--- src/rtl/naive_wb_dma_pkg.sv ---
// Shared definitions for the DMA load/write-back paths: FSM state encoding
// and helpers that derive byte counts from word and bus widths.
package naive_wb_dma_pkg;

  localparam logic [1:0] ST_IDLE  = 2'd0;
  localparam logic [1:0] ST_FETCH = 2'd1;
  localparam logic [1:0] ST_WRITE = 2'd2;
  localparam logic [1:0] ST_DONE  = 2'd3;

  // Number of bus beats needed to move one word.
  function automatic int bytes_per_word(input int word_width, input int bus_width);
    return word_width / bus_width;
  endfunction

  // Counter width able to hold 0..n-1, never narrower than one bit.
  function automatic int cnt_width(input int n);
    return (n > 1) ? $clog2(n) : 1;
  endfunction

endpackage

--- src/rtl/naive_wb_dma_if.sv ---
// Result-word handshake plus byte-wide memory write bus of the write-back DMA.
// result_*: a word transfers on every rising clk edge where result_valid and
// result_ready are both high; the source holds data/valid until then, and
// valid seen while ready is low is never consumed. mem_*: write-only bus,
// the memory accepts every cycle with mem_wr_en high, no back-pressure.
interface naive_wb_dma_if #(
  parameter int WORD_WIDTH     = 32,
  parameter int BUS_DATA_WIDTH = 8,
  parameter int BUS_ADDR_WIDTH = 32
);

  logic [WORD_WIDTH-1:0]     result_data;
  logic                      result_valid;
  logic                      result_ready;
  logic [BUS_DATA_WIDTH-1:0] mem_data_wr;
  logic [BUS_ADDR_WIDTH-1:0] mem_addr;
  logic                      mem_wr_en;

  modport master (
    input  result_data,
    input  result_valid,
    output result_ready,
    output mem_data_wr,
    output mem_addr,
    output mem_wr_en
  );

  modport slave (
    output result_data,
    output result_valid,
    input  result_ready,
    input  mem_data_wr,
    input  mem_addr,
    input  mem_wr_en
  );

endinterface

--- src/rtl/naive_wb_dma_word_serializer.sv ---
// Turns one result word into a big-endian stream of bus-width beats.
// byte_out is the registered beat currently on the bus; byte_cnt is its index.
module naive_wb_dma_word_serializer
  import naive_wb_dma_pkg::*;
#(
  parameter int WORD_WIDTH     = 32,
  parameter int BUS_DATA_WIDTH = 8
) (
  input  logic                      clk,
  input  logic                      rst,
  input  logic                      load,
  input  logic                      emit,
  input  logic                      clear,
  input  logic [WORD_WIDTH-1:0]     word_in,
  output logic [BUS_DATA_WIDTH-1:0] byte_out,
  output logic                      last_byte,
  output logic                      last_byte_next
);

  localparam int BYTES = bytes_per_word(WORD_WIDTH, BUS_DATA_WIDTH);
  localparam int CNT_W = cnt_width(BYTES);

  logic [WORD_WIDTH-1:0] shift_reg;
  logic [CNT_W-1:0]      byte_cnt;

  // shift_reg always holds the not-yet-emitted bytes, MSB-aligned, so the
  // next beat is its top slice and byte_out holds when nothing is emitted.
  always_ff @(posedge clk) begin
    if (rst) begin
      shift_reg <= '0;
      byte_out  <= '0;
      byte_cnt  <= '0;
    end else if (load) begin
      byte_out  <= word_in[WORD_WIDTH-1 -: BUS_DATA_WIDTH];
      shift_reg <= word_in << BUS_DATA_WIDTH;
      byte_cnt  <= '0;
    end else if (emit) begin
      byte_out  <= shift_reg[WORD_WIDTH-1 -: BUS_DATA_WIDTH];
      shift_reg <= shift_reg << BUS_DATA_WIDTH;
      byte_cnt  <= byte_cnt + CNT_W'(1);
    end else if (clear) begin
      byte_cnt  <= '0;
    end
  end

  assign last_byte = (byte_cnt == CNT_W'(BYTES - 1));

  // Whether the beat on the bus next cycle is the final one of its word.
  always_comb begin
    if (load) begin
      last_byte_next = (BYTES == 1);
    end else if (emit) begin
      last_byte_next = (byte_cnt == CNT_W'(BYTES - 2));
    end else if (clear) begin
      last_byte_next = (BYTES == 1);
    end else begin
      last_byte_next = last_byte;
    end
  end

endmodule

--- src/rtl/naive_wb_dma.sv ---
// Write-back DMA: accepts NUM_WORDS result words and writes them MSB-byte
// first to consecutive byte addresses, then holds done until enable drops.
module naive_wb_dma
  import naive_wb_dma_pkg::*;
#(
  parameter int WORD_WIDTH     = 32,
  parameter int BUS_DATA_WIDTH = 8,
  parameter int BUS_ADDR_WIDTH = 32,
  parameter int NUM_WORDS      = 4,
  parameter int NUM_WORDS_BIT  = 2
) (
  input  logic                      clk,
  input  logic                      rst,
  input  logic                      en_wb_dma,
  input  logic [BUS_ADDR_WIDTH-1:0] wb_base_address,
  output logic                      done_wb_dma,
  output logic                      busy_wb_dma,
  output logic [1:0]                state_dbg,
  naive_wb_dma_if.master            bus
);

  logic [1:0]                state;
  logic [1:0]                state_nxt;
  logic [NUM_WORDS_BIT-1:0]  word_cnt;
  logic [NUM_WORDS_BIT-1:0]  word_cnt_nxt;
  logic [BUS_ADDR_WIDTH-1:0] addr_reg;
  logic                      accept;
  logic                      last_word;
  logic                      load;
  logic                      emit;
  logic                      clear;
  logic                      word_done;
  logic                      write_nxt;
  logic                      ready_nxt;
  logic                      last_byte;
  logic                      last_byte_next;
  logic [BUS_DATA_WIDTH-1:0] byte_out;

  assign accept    = bus.result_valid && bus.result_ready;
  assign last_word = (word_cnt == NUM_WORDS_BIT'(NUM_WORDS - 1));
  assign state_dbg = state;

  naive_wb_dma_word_serializer #(
    .WORD_WIDTH     (WORD_WIDTH),
    .BUS_DATA_WIDTH (BUS_DATA_WIDTH)
  ) u_serializer (
    .clk            (clk),
    .rst            (rst),
    .load           (load),
    .emit           (emit),
    .clear          (clear),
    .word_in        (bus.result_data),
    .byte_out       (byte_out),
    .last_byte      (last_byte),
    .last_byte_next (last_byte_next)
  );

  // Dropping enable wins over everything else in FETCH and WRITE.
  always_comb begin
    state_nxt = state;
    load      = 1'b0;
    emit      = 1'b0;
    clear     = 1'b0;
    word_done = 1'b0;
    case (state)
      ST_IDLE: begin
        if (en_wb_dma) state_nxt = ST_FETCH;
      end
      ST_FETCH: begin
        if (!en_wb_dma) begin
          state_nxt = ST_IDLE;
          clear     = 1'b1;
        end else if (accept) begin
          state_nxt = ST_WRITE;
          load      = 1'b1;
        end
      end
      ST_WRITE: begin
        if (!en_wb_dma) begin
          state_nxt = ST_IDLE;
          clear     = 1'b1;
        end else if (!last_byte) begin
          emit = 1'b1;
        end else begin
          word_done = 1'b1;
          if (last_word) begin
            state_nxt = ST_DONE;
          end else if (accept) begin
            load = 1'b1;
          end else begin
            state_nxt = ST_FETCH;
          end
        end
      end
      ST_DONE: begin
        if (!en_wb_dma) state_nxt = ST_IDLE;
      end
      default: state_nxt = ST_IDLE;
    endcase
  end

  always_comb begin
    word_cnt_nxt = word_cnt;
    if (clear) begin
      word_cnt_nxt = '0;
    end else if (word_done) begin
      word_cnt_nxt = last_word ? '0 : word_cnt + NUM_WORDS_BIT'(1);
    end
  end

  // Outputs are registered from next-cycle values so they line up with state.
  // Ready is also offered during the last beat of any word but the final one,
  // which lets back-to-back words stream without a bubble.
  assign write_nxt = (state_nxt == ST_WRITE);
  assign ready_nxt = (state_nxt == ST_FETCH) ||
                     (write_nxt && last_byte_next &&
                      (word_cnt_nxt != NUM_WORDS_BIT'(NUM_WORDS - 1)));

  always_ff @(posedge clk) begin
    if (rst) begin
      state            <= ST_IDLE;
      word_cnt         <= '0;
      addr_reg         <= '0;
      bus.mem_addr     <= '0;
      bus.mem_wr_en    <= 1'b0;
      bus.result_ready <= 1'b0;
      busy_wb_dma      <= 1'b0;
      done_wb_dma      <= 1'b0;
    end else begin
      state            <= state_nxt;
      word_cnt         <= word_cnt_nxt;
      bus.mem_wr_en    <= write_nxt;
      bus.result_ready <= ready_nxt;
      busy_wb_dma      <= (state_nxt == ST_FETCH) || write_nxt;
      done_wb_dma      <= (state_nxt == ST_DONE);
      // addr_reg is the address of the next beat; it wraps silently.
      if (state == ST_IDLE && en_wb_dma) begin
        addr_reg <= wb_base_address;
      end else if (write_nxt) begin
        bus.mem_addr <= addr_reg;
        addr_reg     <= addr_reg + BUS_ADDR_WIDTH'(1);
      end
    end
  end

  assign bus.mem_data_wr = byte_out;

endmodule

--- src/flat_wrapper.sv ---
// flat-port wrapper written by rule: the top's interface ports become plain ports
module naive_wb_dma_flat import naive_wb_dma_pkg::*;
#(
  parameter int WORD_WIDTH     = 32,
  parameter int BUS_DATA_WIDTH = 8,
  parameter int BUS_ADDR_WIDTH = 32,
  parameter int NUM_WORDS      = 4,
  parameter int NUM_WORDS_BIT  = 2
)
  (clk, rst, en_wb_dma, wb_base_address, done_wb_dma, busy_wb_dma, state_dbg, bus_result_data, bus_result_valid, bus_result_ready, bus_mem_data_wr, bus_mem_addr, bus_mem_wr_en);
  naive_wb_dma_if #(.WORD_WIDTH(WORD_WIDTH), .BUS_DATA_WIDTH(BUS_DATA_WIDTH), .BUS_ADDR_WIDTH(BUS_ADDR_WIDTH)) bus_i ();
  input  logic clk;
  input  logic rst;
  input  logic en_wb_dma;
  input  logic [BUS_ADDR_WIDTH-1:0] wb_base_address;
  output logic done_wb_dma;
  output logic busy_wb_dma;
  output logic [1:0] state_dbg;
  input wire logic [$bits(bus_i.result_data)-1:0] bus_result_data;
  input wire logic [$bits(bus_i.result_valid)-1:0] bus_result_valid;
  output wire logic [$bits(bus_i.result_ready)-1:0] bus_result_ready;
  output wire logic [$bits(bus_i.mem_data_wr)-1:0] bus_mem_data_wr;
  output wire logic [$bits(bus_i.mem_addr)-1:0] bus_mem_addr;
  output wire logic [$bits(bus_i.mem_wr_en)-1:0] bus_mem_wr_en;
  assign bus_i.result_data = bus_result_data;
  assign bus_i.result_valid = bus_result_valid;
  assign bus_result_ready = bus_i.result_ready;
  assign bus_mem_data_wr = bus_i.mem_data_wr;
  assign bus_mem_addr = bus_i.mem_addr;
  assign bus_mem_wr_en = bus_i.mem_wr_en;
  naive_wb_dma #(.WORD_WIDTH(WORD_WIDTH), .BUS_DATA_WIDTH(BUS_DATA_WIDTH), .BUS_ADDR_WIDTH(BUS_ADDR_WIDTH), .NUM_WORDS(NUM_WORDS), .NUM_WORDS_BIT(NUM_WORDS_BIT)) u_core (.clk(clk), .rst(rst), .en_wb_dma(en_wb_dma), .wb_base_address(wb_base_address), .done_wb_dma(done_wb_dma), .busy_wb_dma(busy_wb_dma), .state_dbg(state_dbg), .bus(bus_i));
endmodule
--- config.mk ---
export PLATFORM = asap7
export DESIGN_NAME = naive_wb_dma_flat
export DESIGN_NICKNAME = d
export VERILOG_FILES = /design/src/rtl/naive_wb_dma_pkg.sv /design/src/rtl/naive_wb_dma_if.sv /design/src/rtl/naive_wb_dma_word_serializer.sv /design/src/rtl/naive_wb_dma.sv /design/src/flat_wrapper.sv
export SDC_FILE = /design/constraint.sdc
export NUM_CORES = 1
export LEC_CHECK = 0
export ABC_CLOCK_PERIOD_IN_PS = 515
export BUFFER_PORTS_ARGS = -buffer_cell BUFx4_ASAP7_75t_R
export CELL_PAD_IN_SITES_DETAIL_PLACEMENT = 1
export CELL_PAD_IN_SITES_GLOBAL_PLACEMENT = 2
export CORE_MARGIN = 0.5
export CORE_UTILIZATION = 33
export CORNER = WC
export CTS_BUF_LIST = BUFx16f_ASAP7_75t_R
export CTS_CLUSTER_DIAMETER = 20
export DETAILED_ROUTE_END_ITERATION = 10
export PLACE_DENSITY = 0.77
export SLEW_MARGIN = 20
export SYNTH_ARGS = -nofsm -noshare
export SYNTH_HDL_FRONTEND = slang
export SYNTH_SLANG_ARGS = --single-unit
--- constraint.sdc ---
# times in ps, capacitances in fF
create_clock -name clk -period 515 [get_ports clk]
set_clock_uncertainty 15 [all_clocks]
set_input_delay 154.5 -clock clk [delete_from_list [all_inputs] [get_ports clk]]
set_output_delay 154.5 -clock clk [all_outputs]
set_load 3 [all_outputs]
==> flow_metrics.py, run 1 <==
metrics = {
    "critical_path": {
        "critPathRequiredTime_ps": 548,
        "arrival_ps": 537,
        "critical_path_peak_fanout": 5,
        "worstSetupPathType": "reg -> reg",
        "cp-end-kind": "flop",
        "worstSetupStartpointType": "flop",
    },
    "clock_network": {
        "numCtsBuffers": 9,
        "clkTransAtPathRegs_ps": 21,
        "h-tree-depth": 3,
        "cts_tree": "done",
        "cts_setup_buffers": 0,
        "cts-resized-gates": 0,
        "cts.path.max_buffers": 2,
        "clock_latency_ps": 68,
        "cts-root-buf": "BUFx16f",
        "clock_sinks": 106,
        "cts.hold.buffers_added": 0,
    },
    "grt": {
        "overflow": 0,
        "grt_max_degree": 38,
        "grt_pass1_wl_um": 2970,
        "grt_pass1_vias": 6139,
        "gr-usage-all-layers_pct": 8.13,
    },
    "synthesis": {
        "yosys_warnings": 1,
        "synth-seq-cells": 106,
        "synth.net_count": 721,
        "synthesis.area_um2": 81.6,
        "synth.avg_cell_area_um2": 0.125,
        "synth.distinct_cells": 29,
        "ys_seq_area_share_pct": 37.9,
        "syn-instance-count": 653,
    },
    "sta": {
        "drv_slew": 0,
        "hold_viol": 0,
        "slew_headroom_pct": 64.1,
        "period_needed_ps": 504,
        "holdWs_ps": 69.1,
        "period_share_pct": 97.9,
        "rsz0062_at_grt": "false",
        "setup_viol": 0,
        "fmax_mhz": 1980,
        "setup_ws_ps": 10.9,
        "worst_pin_slew_ps": 115,
        "fin_setup_tns_ps": 0,
    },
    "cells_and_area": {
        "final_area_um2": 99.4,
        "fillers": 1438,
        "fin_cells": 864,
        "n_antenna_cell": 0,
        "final_net_count": 811,
        "layout_common_cells": "113 x BUFx4, 106 x DFFHQNx1, 74 x INVx1",
        "area_delta_synth_final_pct": 21.9,
        "final_layout_size_suffix_gt1_share_pct": 39.4,
        "mostFrequentLayoutCell": "BUFx4",
    },
    "routing": {
        "drtIter0Drc": 120,
        "wl_um": 1830,
        "num_vias": 6071,
        "viasPerCell": 7.03,
        "routedWlPerCell_um": 2.11,
        "ant_nets": 0,
        "drc": 0,
        "drtPass1Iterations": 4,
    },
    "place": {
        "place_ws_ps": -19.3,
        "port_buffers": 113,
        "place_congestion": 0.546,
        "dp_cells": 848,
        "placed_area_um2": 95.2,
        "dp_hpwl_um": 1400,
    },
    "power": {
        "ir_drop_mv": 2.27,
        "p_leak_uw": 1.39,
        "powerDensity_mw_per_mm2": 4570,
    },
    "die": {
        "die_w_um": 16.7,
        "dieArea_um2": 280,
        "fp.dieH_um": 16.7,
        "initial_core_util_pct": 33.3,
        "core_um2": 245,
        "io_pins": 114,
        "rows": 58,
    },
    "run": {
        "maxCapViolCount": 0,
    },
    "run_status": {
        "status": "finished clean",
    },
    "min_path": {
        "hold_path_class": "reg -> reg",
    },
}
## metrics by stage
step                utilization [%]  power (µW)
global route                   40.5         465
finish                         40.5         455
global placement               38.8         266
detailed placement             38.8         267
CTS                            40.5         457
floorplan                         -         247
## cells by family (layout without fill, tap and decap cells)
family	Yosys count	count (layout)	share of synthesized area, %
buffers and inverters	170	265	12.6
AOI/OAI and AO/OA	188	188	28.1
xor gates and xnor gates	4	4	0.787
DFF	106	106	37.9
and+or+nand+nor	185	185	20.6
## power by group
group | switching, µW | total (µW) | internal [µW]
Sequential | 5.42 | 207 | 201
Combinational | 24.3 | 53.9 | 28.6
Clock | 83.2 | 194 | 111
Total | 113 | 455 | 340
## cell usage after synthesis
master    count  area (µm²)
DFFHQNx1    106        30.9
BUFx2        86        6.27
INVx1        75        3.28
NAND2x1      66        5.77
OA211x2      58        6.77
AND3x1       36        3.15
OA21x2       29        2.96
AOI211x1     28        4.90
NOR2x1       22        1.92
AO21x1       21        1.84
OR4x1        21        2.14
AO32x1       20        2.33
OR3x1        20        1.75
AOI21x1      14        1.63
OAI21x1      11        1.28
BUFx3         8       0.700
AND4x1        6       0.612
OR2x2         5       0.437
AND2x2        4       0.350
AO221x1       3       0.437
OR5x1         3       0.350
XNOR2x2       3       0.481
NOR3x1        2       0.321
AO211x2       1       0.233
AO22x1        1       0.131
AOI221x1      1       0.204
INVx2         1      0.0583
OA222x2       1       0.175
XOR2x2        1       0.160
## worst paths after layout
path / depth (start not counted) / startpoint / slack, ps / endpoint
hold reg to reg: 1 / u_core.u_serializer.shift_reg[28]$_SDFFE_PP0P_ / 69 / u_core.u_serializer.shift_reg[28]$_SDFFE_PP0P_
hold / removal: 1 / u_core.u_serializer.shift_reg[28]$_SDFFE_PP0P_ / 69 / u_core.u_serializer.shift_reg[28]$_SDFFE_PP0P_
setup / recovery: 7 / u_core.addr_reg[4]$_SDFFE_PP0P_ / 11 / u_core.addr_reg[21]$_SDFFE_PP0P_
setup reg to reg: 7 / u_core.addr_reg[4]$_SDFFE_PP0P_ / 11 / u_core.addr_reg[21]$_SDFFE_PP0P_
## routing by layer
| layer | wire, µm | GRT usage, % | vias to the layer above |
|---|---|---|---|
| M1 | - | - | 2420 |
| M2 | 750 | 18.7 | 3265 |
| M3 | 915 | 16.8 | 302 |
| M4 | 105 | 1.94 | 84 |
| M5 | 56 | 2.02 | 0 |
| M6 | 0 | 0 | 0 |
| M7 | 0 | 0 | - |
## cell type report
class / count / area (µm²) / share of cell area (%)
inverter: 76 / 3.37 / 3.39
tap: 116 / 3.38 / 3.40
clock inverter: 6 / 1.04 / 1.04
clock buffer: 10 / 3.21 / 3.23
sequential: 106 / 30.9 / 31.1
multi-input combinational: 377 / 40.4 / 40.6
timing repair buffer: 173 / 17.2 / 17.3
## worst max-delay path, stage by stage (launching register included)
cell      delay [ps]
DFFHQNx1          82
OR5x1             84
OR4x1             81
BUFx2             52
OR3x2             73
OAI21x1           25
AND3x1            39
OA21x2            32
Power figures use the tool's default switching activity.
==> run 2, diff against run 1 <==
==> constraint.sdc (replaced) <==
# times in ps, capacitances in fF
create_clock -name clk -period 515 [get_ports clk]
set_clock_uncertainty 15 [all_clocks]
set_input_delay 51.5 -clock clk [delete_from_list [all_inputs] [get_ports clk]]
set_output_delay 51.5 -clock clk [all_outputs]
set_load 3 [all_outputs]
==> run 2 against run 1 <==
Against the previous run: register-to-register slack better by 9 ps; final cell count is 2.1% lower; sequential power is essentially flat; worst setup slack better by 8.8 ps; utilization shrank 0.66 points; critical path type unchanged; largest power group unchanged.
==> flow_metrics.py, run 2 (same netlist as run 1, synthesis figures left out) <==
metrics = {
    "power": {
        "pwr-share-comb_pct": 11.4,
        "p_clk_share_pct": 43.9,
        "ir_drop_mv": 2.06,
        "p_leak_uw": 1.34,
        "powerDensity_mw_per_mm2": 4720,
        "finalPower_uw": 462,
        "switching_power_uw": 112,
        "p_sw_share_pct": 24.3,
        "p_seq_share_pct": 44.7,
        "p_int_uw": 348,
    },
    "sta": {
        "worst_pin_slew_ps": 211,
        "setup_ws_ps": 19.7,
        "period_share_pct": 96.2,
        "fin_setup_tns_ps": 0,
        "drv_slew": 0,
        "period_needed_ps": 495,
        "rsz0062_at_grt": "false",
        "hold_viol": 0,
        "fmax_mhz": 2020,
        "slew_headroom_pct": 34.1,
        "setup_viol": 0,
    },
    "die": {
        "dieArea_um2": 280,
        "die_w_um": 16.7,
        "core_um2": 245,
        "initial_core_util_pct": 33.3,
        "fp.dieH_um": 16.7,
        "rows": 58,
        "io_pins": 114,
    },
    "critical_path": {
        "cpPeakStageDelay_ps": 85,
        "cp-end-kind": "flop",
        "cp_slowest_cell": "OR3x2",
        "path_buf_inv": 0,
        "rr_endpoint": "u_core.addr_reg[26]$_SDFFE_PP0P_",
        "reg2reg_from": "u_core.addr_reg[4]$_SDFFE_PP0P_",
        "crit_path_frequent_cell": "OR4x1",
        "crit_chain": "OR5x1 > OR4x1 > OR3x2 > OR4x1 > AND3x1 > AOI211x1",
        "worstSetupPathType": "reg -> reg",
        "critical_path_peak_fanout": 8,
        "cpLargestDelayFamily": "simple AND/OR/NAND/NOR gates",
        "ff2ff_path_depth": 6,
        "worstSetupStartpointType": "flop",
        "arrival_ps": 523,
        "r2r_slack_ps": 20,
        "critPathLaunch": "u_core.addr_reg[4]$_SDFFE_PP0P_",
        "critPathRequiredTime_ps": 543,
    },
    "clock_network": {
        "cts.hold.buffers_added": 0,
        "cts_setup_buffers": 0,
        "h-tree-depth": 3,
        "cts_tree": "done",
        "cts.path.max_buffers": 2,
        "clock_latency_ps": 68,
        "cts-resized-gates": 0,
        "clock_sinks": 106,
        "cts-root-buf": "BUFx16f",
        "numCtsBuffers": 9,
        "clkTransAtPathRegs_ps": 20,
    },
    "grt": {
        "grt_pass1_wl_um": 2950,
        "grt_pass1_vias": 5984,
        "gr-usage-all-layers_pct": 8.16,
        "grt_max_degree": 43,
        "overflow": 0,
    },
    "cells_and_area": {
        "n_antenna_cell": 0,
        "fillers": 1441,
        "final_net_count": 793,
        "layout_common_cells": "113 x BUFx4, 106 x DFFHQNx1, 74 x INVx1",
        "fin_cells": 846,
        "area_delta_synth_final_pct": 19.9,
        "mostFrequentLayoutCell": "BUFx4",
        "final_layout_size_suffix_gt1_share_pct": 37.8,
        "fin_util_pct": 39.9,
        "regArea_um2": 30.9,
        "multi_input_area_um2": 40.4,
    },
    "routing": {
        "ant_nets": 0,
        "drc": 0,
        "m3_length_um": 907,
        "routedWlPerCell_um": 2.19,
        "wl_m4_um": 114,
        "wl_m2_um": 770,
        "wl_um": 1850,
        "drtPass1Iterations": 4,
        "num_vias": 5993,
        "viasPerCell": 7.08,
        "drtIter0Drc": 158,
    },
    "place": {
        "place_congestion": 0.541,
        "place_ws_ps": 14.2,
        "port_buffers": 113,
        "dp_hpwl_um": 1350,
        "dp_cells": 830,
    },
    "min_path": {
        "hold_start": "en_wb_dma",
        "hold_end": "u_core.done_wb_dma$_SDFF_PP0_",
        "hold_path_class": "in -> reg",
        "hold_path_depth": 2,
    },
    "run_status": {
        "status": "finished clean",
    },
    "run": {
        "maxCapViolCount": 0,
    },
}
run 2: power by group through the flow:
stage / clock network [µW] / registers [µW] / logic, µW
finish: 203 / 207 / 52.7
floorplan: 0 / 212 / 34.6
global placement: 0 / 212 / 52.2
detailed placement: 0 / 212 / 52.8
global route: 212 / 207 / 55.3
CTS: 205 / 207 / 53.0
run 2: layout make-up:
type,instances,area share [%]
clock buffer,11,3.61
clock inverter,5,1.21
inverter,76,3.44
multi-input combinational,377,41.3
sequential,106,31.6
tap,116,3.46
timing repair buffer,155,15.4
run 2: metal layers:
layer | track usage [%] | share of wire (%) | vias up
M4 | 2.18 | 6.1 | 77
M3 | 16.3 | 49 | 286
M2 | 18.9 | 42 | 3246
M5 | 2.41 | 3.3 | 0
M1 | - | - | 2384
M6 | 0 | 0 | 0
M7 | 0 | 0 | -
run 2: stage by stage:
step	area, µm²	hold slack, ps
floorplan	81.6	40.7
global placement	93.0	69.0
detailed placement	93.0	68.6
CTS	97.7	12.0
global route	97.8	8.95
finish	97.8	13.8
run 2: worst reg2reg max path: cells and delay by family (launching register included):
| kind | cells | stage delay, ps |
|---|---|---|
| flops | 1 | 79 |
| compound gates | 1 | 22 |
| simple gates | 5 | 355 |
run 2: worst max path at each step:
stage | end | slack [ps] | cells past startpoint
2_1_floorplan | u_core.addr_reg[25]$_SDFFE_PP0P_ | -4 | 8
3_3_place_gp | u_core.addr_reg[26]$_SDFFE_PP0P_ | 18 | 6
3_5_place_dp | u_core.addr_reg[26]$_SDFFE_PP0P_ | 14 | 6
4_1_cts | u_core.addr_reg[26]$_SDFFE_PP0P_ | 12 | 6
5_1_grt | u_core.addr_reg[26]$_SDFFE_PP0P_ | 0.2 | 6
6_report | u_core.addr_reg[26]$_SDFFE_PP0P_ | 20 | 6
==> run 3, diff against run 2 <==
--- a/config.mk
+++ b/config.mk
@@ -15,7 +15,7 @@
 export CTS_BUF_LIST = BUFx16f_ASAP7_75t_R
 export CTS_CLUSTER_DIAMETER = 20
 export DETAILED_ROUTE_END_ITERATION = 10
-export PLACE_DENSITY = 0.77
+export PLACE_DENSITY = 0.83
 export SLEW_MARGIN = 20
 export SYNTH_ARGS = -nofsm -noshare
 export SYNTH_HDL_FRONTEND = slang
==> run 3 against run 2 <==
Against the previous run: sequential power hardly changed; final cell count is 0.24% higher; sequential share of layout area is 0.24 points higher; count of clock-buffer cells in the layout is 2 lower; via count is 0.75% higher; worst setup slack worse by 9.9 ps; clock power is 13% lower; hold slack better by 2.4 ps; flip-flop and latch count stayed put; combinational power is 1% lower; fmax is 2.0% lower.
==> flow_metrics.py, run 3 (same netlist as run 1, synthesis figures left out) <==
metrics = {
    "critical_path": {
        "worstSetupPathType": "reg -> reg",
        "cpLargestDelayFamily": "compound AO/OA/AOI/OAI gates",
        "cpPeakStageDelay_ps": 100,
        "arrival_ps": 536,
        "critical_path_peak_fanout": 36,
        "crit_chain": "XNOR2x2 > OR4x1 > OA21x2 > BUFx5 > NAND2x1 > OA211x2",
        "cp_slowest_cell": "DFFHQNx1",
        "worstSetupStartpointType": "flop",
        "cp-end-kind": "flop",
        "critPathRequiredTime_ps": 546,
        "path_buf_inv": 1,
    },
    "die": {
        "rows": 58,
        "io_pins": 114,
        "core_um2": 245,
        "initial_core_util_pct": 33.3,
        "dieArea_um2": 280,
        "fp.dieH_um": 16.7,
        "die_w_um": 16.7,
    },
    "clock_network": {
        "clock_latency_ps": 69,
        "cts.hold.buffers_added": 0,
        "cts-resized-gates": 0,
        "numCtsBuffers": 9,
        "cts.path.max_buffers": 2,
        "cts-root-buf": "BUFx16f",
        "h-tree-depth": 3,
        "cts_tree": "done",
        "cts_setup_buffers": 0,
        "clkTransAtPathRegs_ps": 18,
        "clock_sinks": 106,
    },
    "sta": {
        "fmax_mhz": 1980,
        "fin_setup_tns_ps": 0,
        "slew_headroom_pct": 44.2,
        "hold_viol": 0,
        "rsz0062_at_grt": "false",
        "worst_pin_slew_ps": 179,
        "drv_slew": 0,
        "period_share_pct": 98.1,
        "period_needed_ps": 505,
        "setup_viol": 0,
    },
    "cells_and_area": {
        "layout_common_cells": "113 x BUFx4, 106 x DFFHQNx1, 75 x INVx1",
        "final_net_count": 795,
        "area_delta_synth_final_pct": 19.0,
        "mostFrequentLayoutCell": "BUFx4",
        "final_layout_size_suffix_gt1_share_pct": 37.8,
        "fin_util_pct": 39.6,
        "fillers": 1466,
        "fin_cells": 848,
        "n_antenna_cell": 0,
    },
    "min_path": {
        "hold_path_class": "in -> reg",
    },
    "routing": {
        "routedWlPerCell_um": 2.17,
        "drtPass1Iterations": 4,
        "viasPerCell": 7.12,
        "drtIter0Drc": 147,
        "drc": 0,
        "wl_um": 1840,
        "num_vias": 6038,
        "ant_nets": 0,
    },
    "grt": {
        "grt_pass1_vias": 6035,
        "gr-usage-all-layers_pct": 8.10,
        "m3_usage_pct": 15.8,
        "m2_usage_pct": 19.1,
        "grt_pass1_wl_um": 2950,
        "use_m4_pct": 2.12,
        "overflow": 0,
        "grt_max_degree": 43,
        "grt-busiest-layer": "M2",
    },
    "power": {
        "finalPower_uw": 435,
        "p_leak_uw": 1.32,
        "powerDensity_mw_per_mm2": 4480,
        "ir_drop_mv": 2.11,
    },
    "run_status": {
        "status": "finished clean",
    },
    "run": {
        "maxCapViolCount": 0,
    },
    "place": {
        "port_buffers": 113,
        "dp_cells": 832,
        "place_congestion": 0.549,
        "dp_hpwl_um": 1360,
    },
}
## run 3: cell types whose count changed in the layout (fill, tap and decap cells not counted), sizes merged
cell	previous run	this run
INV	78	81
CKINVDC	3	2
## run 3: cell type report
class	instances	area [µm²]	share of cell area, %
inverter	76	3.37	3.47
clock inverter	7	0.948	0.976
clock buffer	9	2.89	2.97
tap	116	3.38	3.48
multi-input combinational	377	40.4	41.6
sequential	106	30.9	31.8
timing repair buffer	157	15.2	15.7
## run 3: report_power, final
part / leakage (µW) / switching [µW] / total, µW / internal, µW
Sequential: 0.275 / 5.65 / 207 / 201
Combinational: 0.978 / 23.9 / 52.0 / 27.2
Clock: 0.0713 / 77.2 / 176 / 98.4
Total: 1.32 / 107 / 435 / 327
## run 3: worst reg2reg max path, stage delays in order (launching register included)
cell	delay [ps]
DFFHQNx1	100
XNOR2x2	66
OR4x1	70
OA21x2	65
BUFx5	75
NAND2x1	48
OA211x2	44
## run 3: worst paths after layout
| kind | cells past startpoint | start | endpoint | slack [ps] |
|---|---|---|---|---|
| hold reg to reg | 1 | u_core.u_serializer.shift_reg[20]$_SDFFE_PP0P_ | u_core.u_serializer.shift_reg[20]$_SDFFE_PP0P_ | 70 |
| hold / removal | 2 | en_wb_dma | u_core.done_wb_dma$_SDFF_PP0_ | 16 |
| setup / recovery | 6 | u_core.state_dbg[0]$_SDFF_PP0_ | u_core.bus.mem_addr[1]$_SDFFE_PP0P_ | 10 |
| setup reg to reg | 6 | u_core.state_dbg[0]$_SDFF_PP0_ | u_core.bus.mem_addr[1]$_SDFFE_PP0P_ | 10 |
## run 3: stage by stage
step	hold WS [ps]	worst slack (ps)	cell area, µm²
2_1_floorplan	40.7	-4.12	81.6
3_3_place_gp	68.9	20.2	93.2
3_5_place_dp	69.4	11.2	93.2
4_1_cts	15.5	9.16	97.1
5_1_grt	15.8	1.17	97.1
6_report	16.2	9.81	97.1
## run 3: metal layers
| layer | routed length (µm) | up-vias |
|---|---|---|
| M7 | 0 | - |
| M2 | 764 | 3289 |
| M3 | 890 | 279 |
| M4 | 114 | 82 |
| M1 | - | 2388 |
| M5 | 75 | 0 |
| M6 | 0 | 0 |
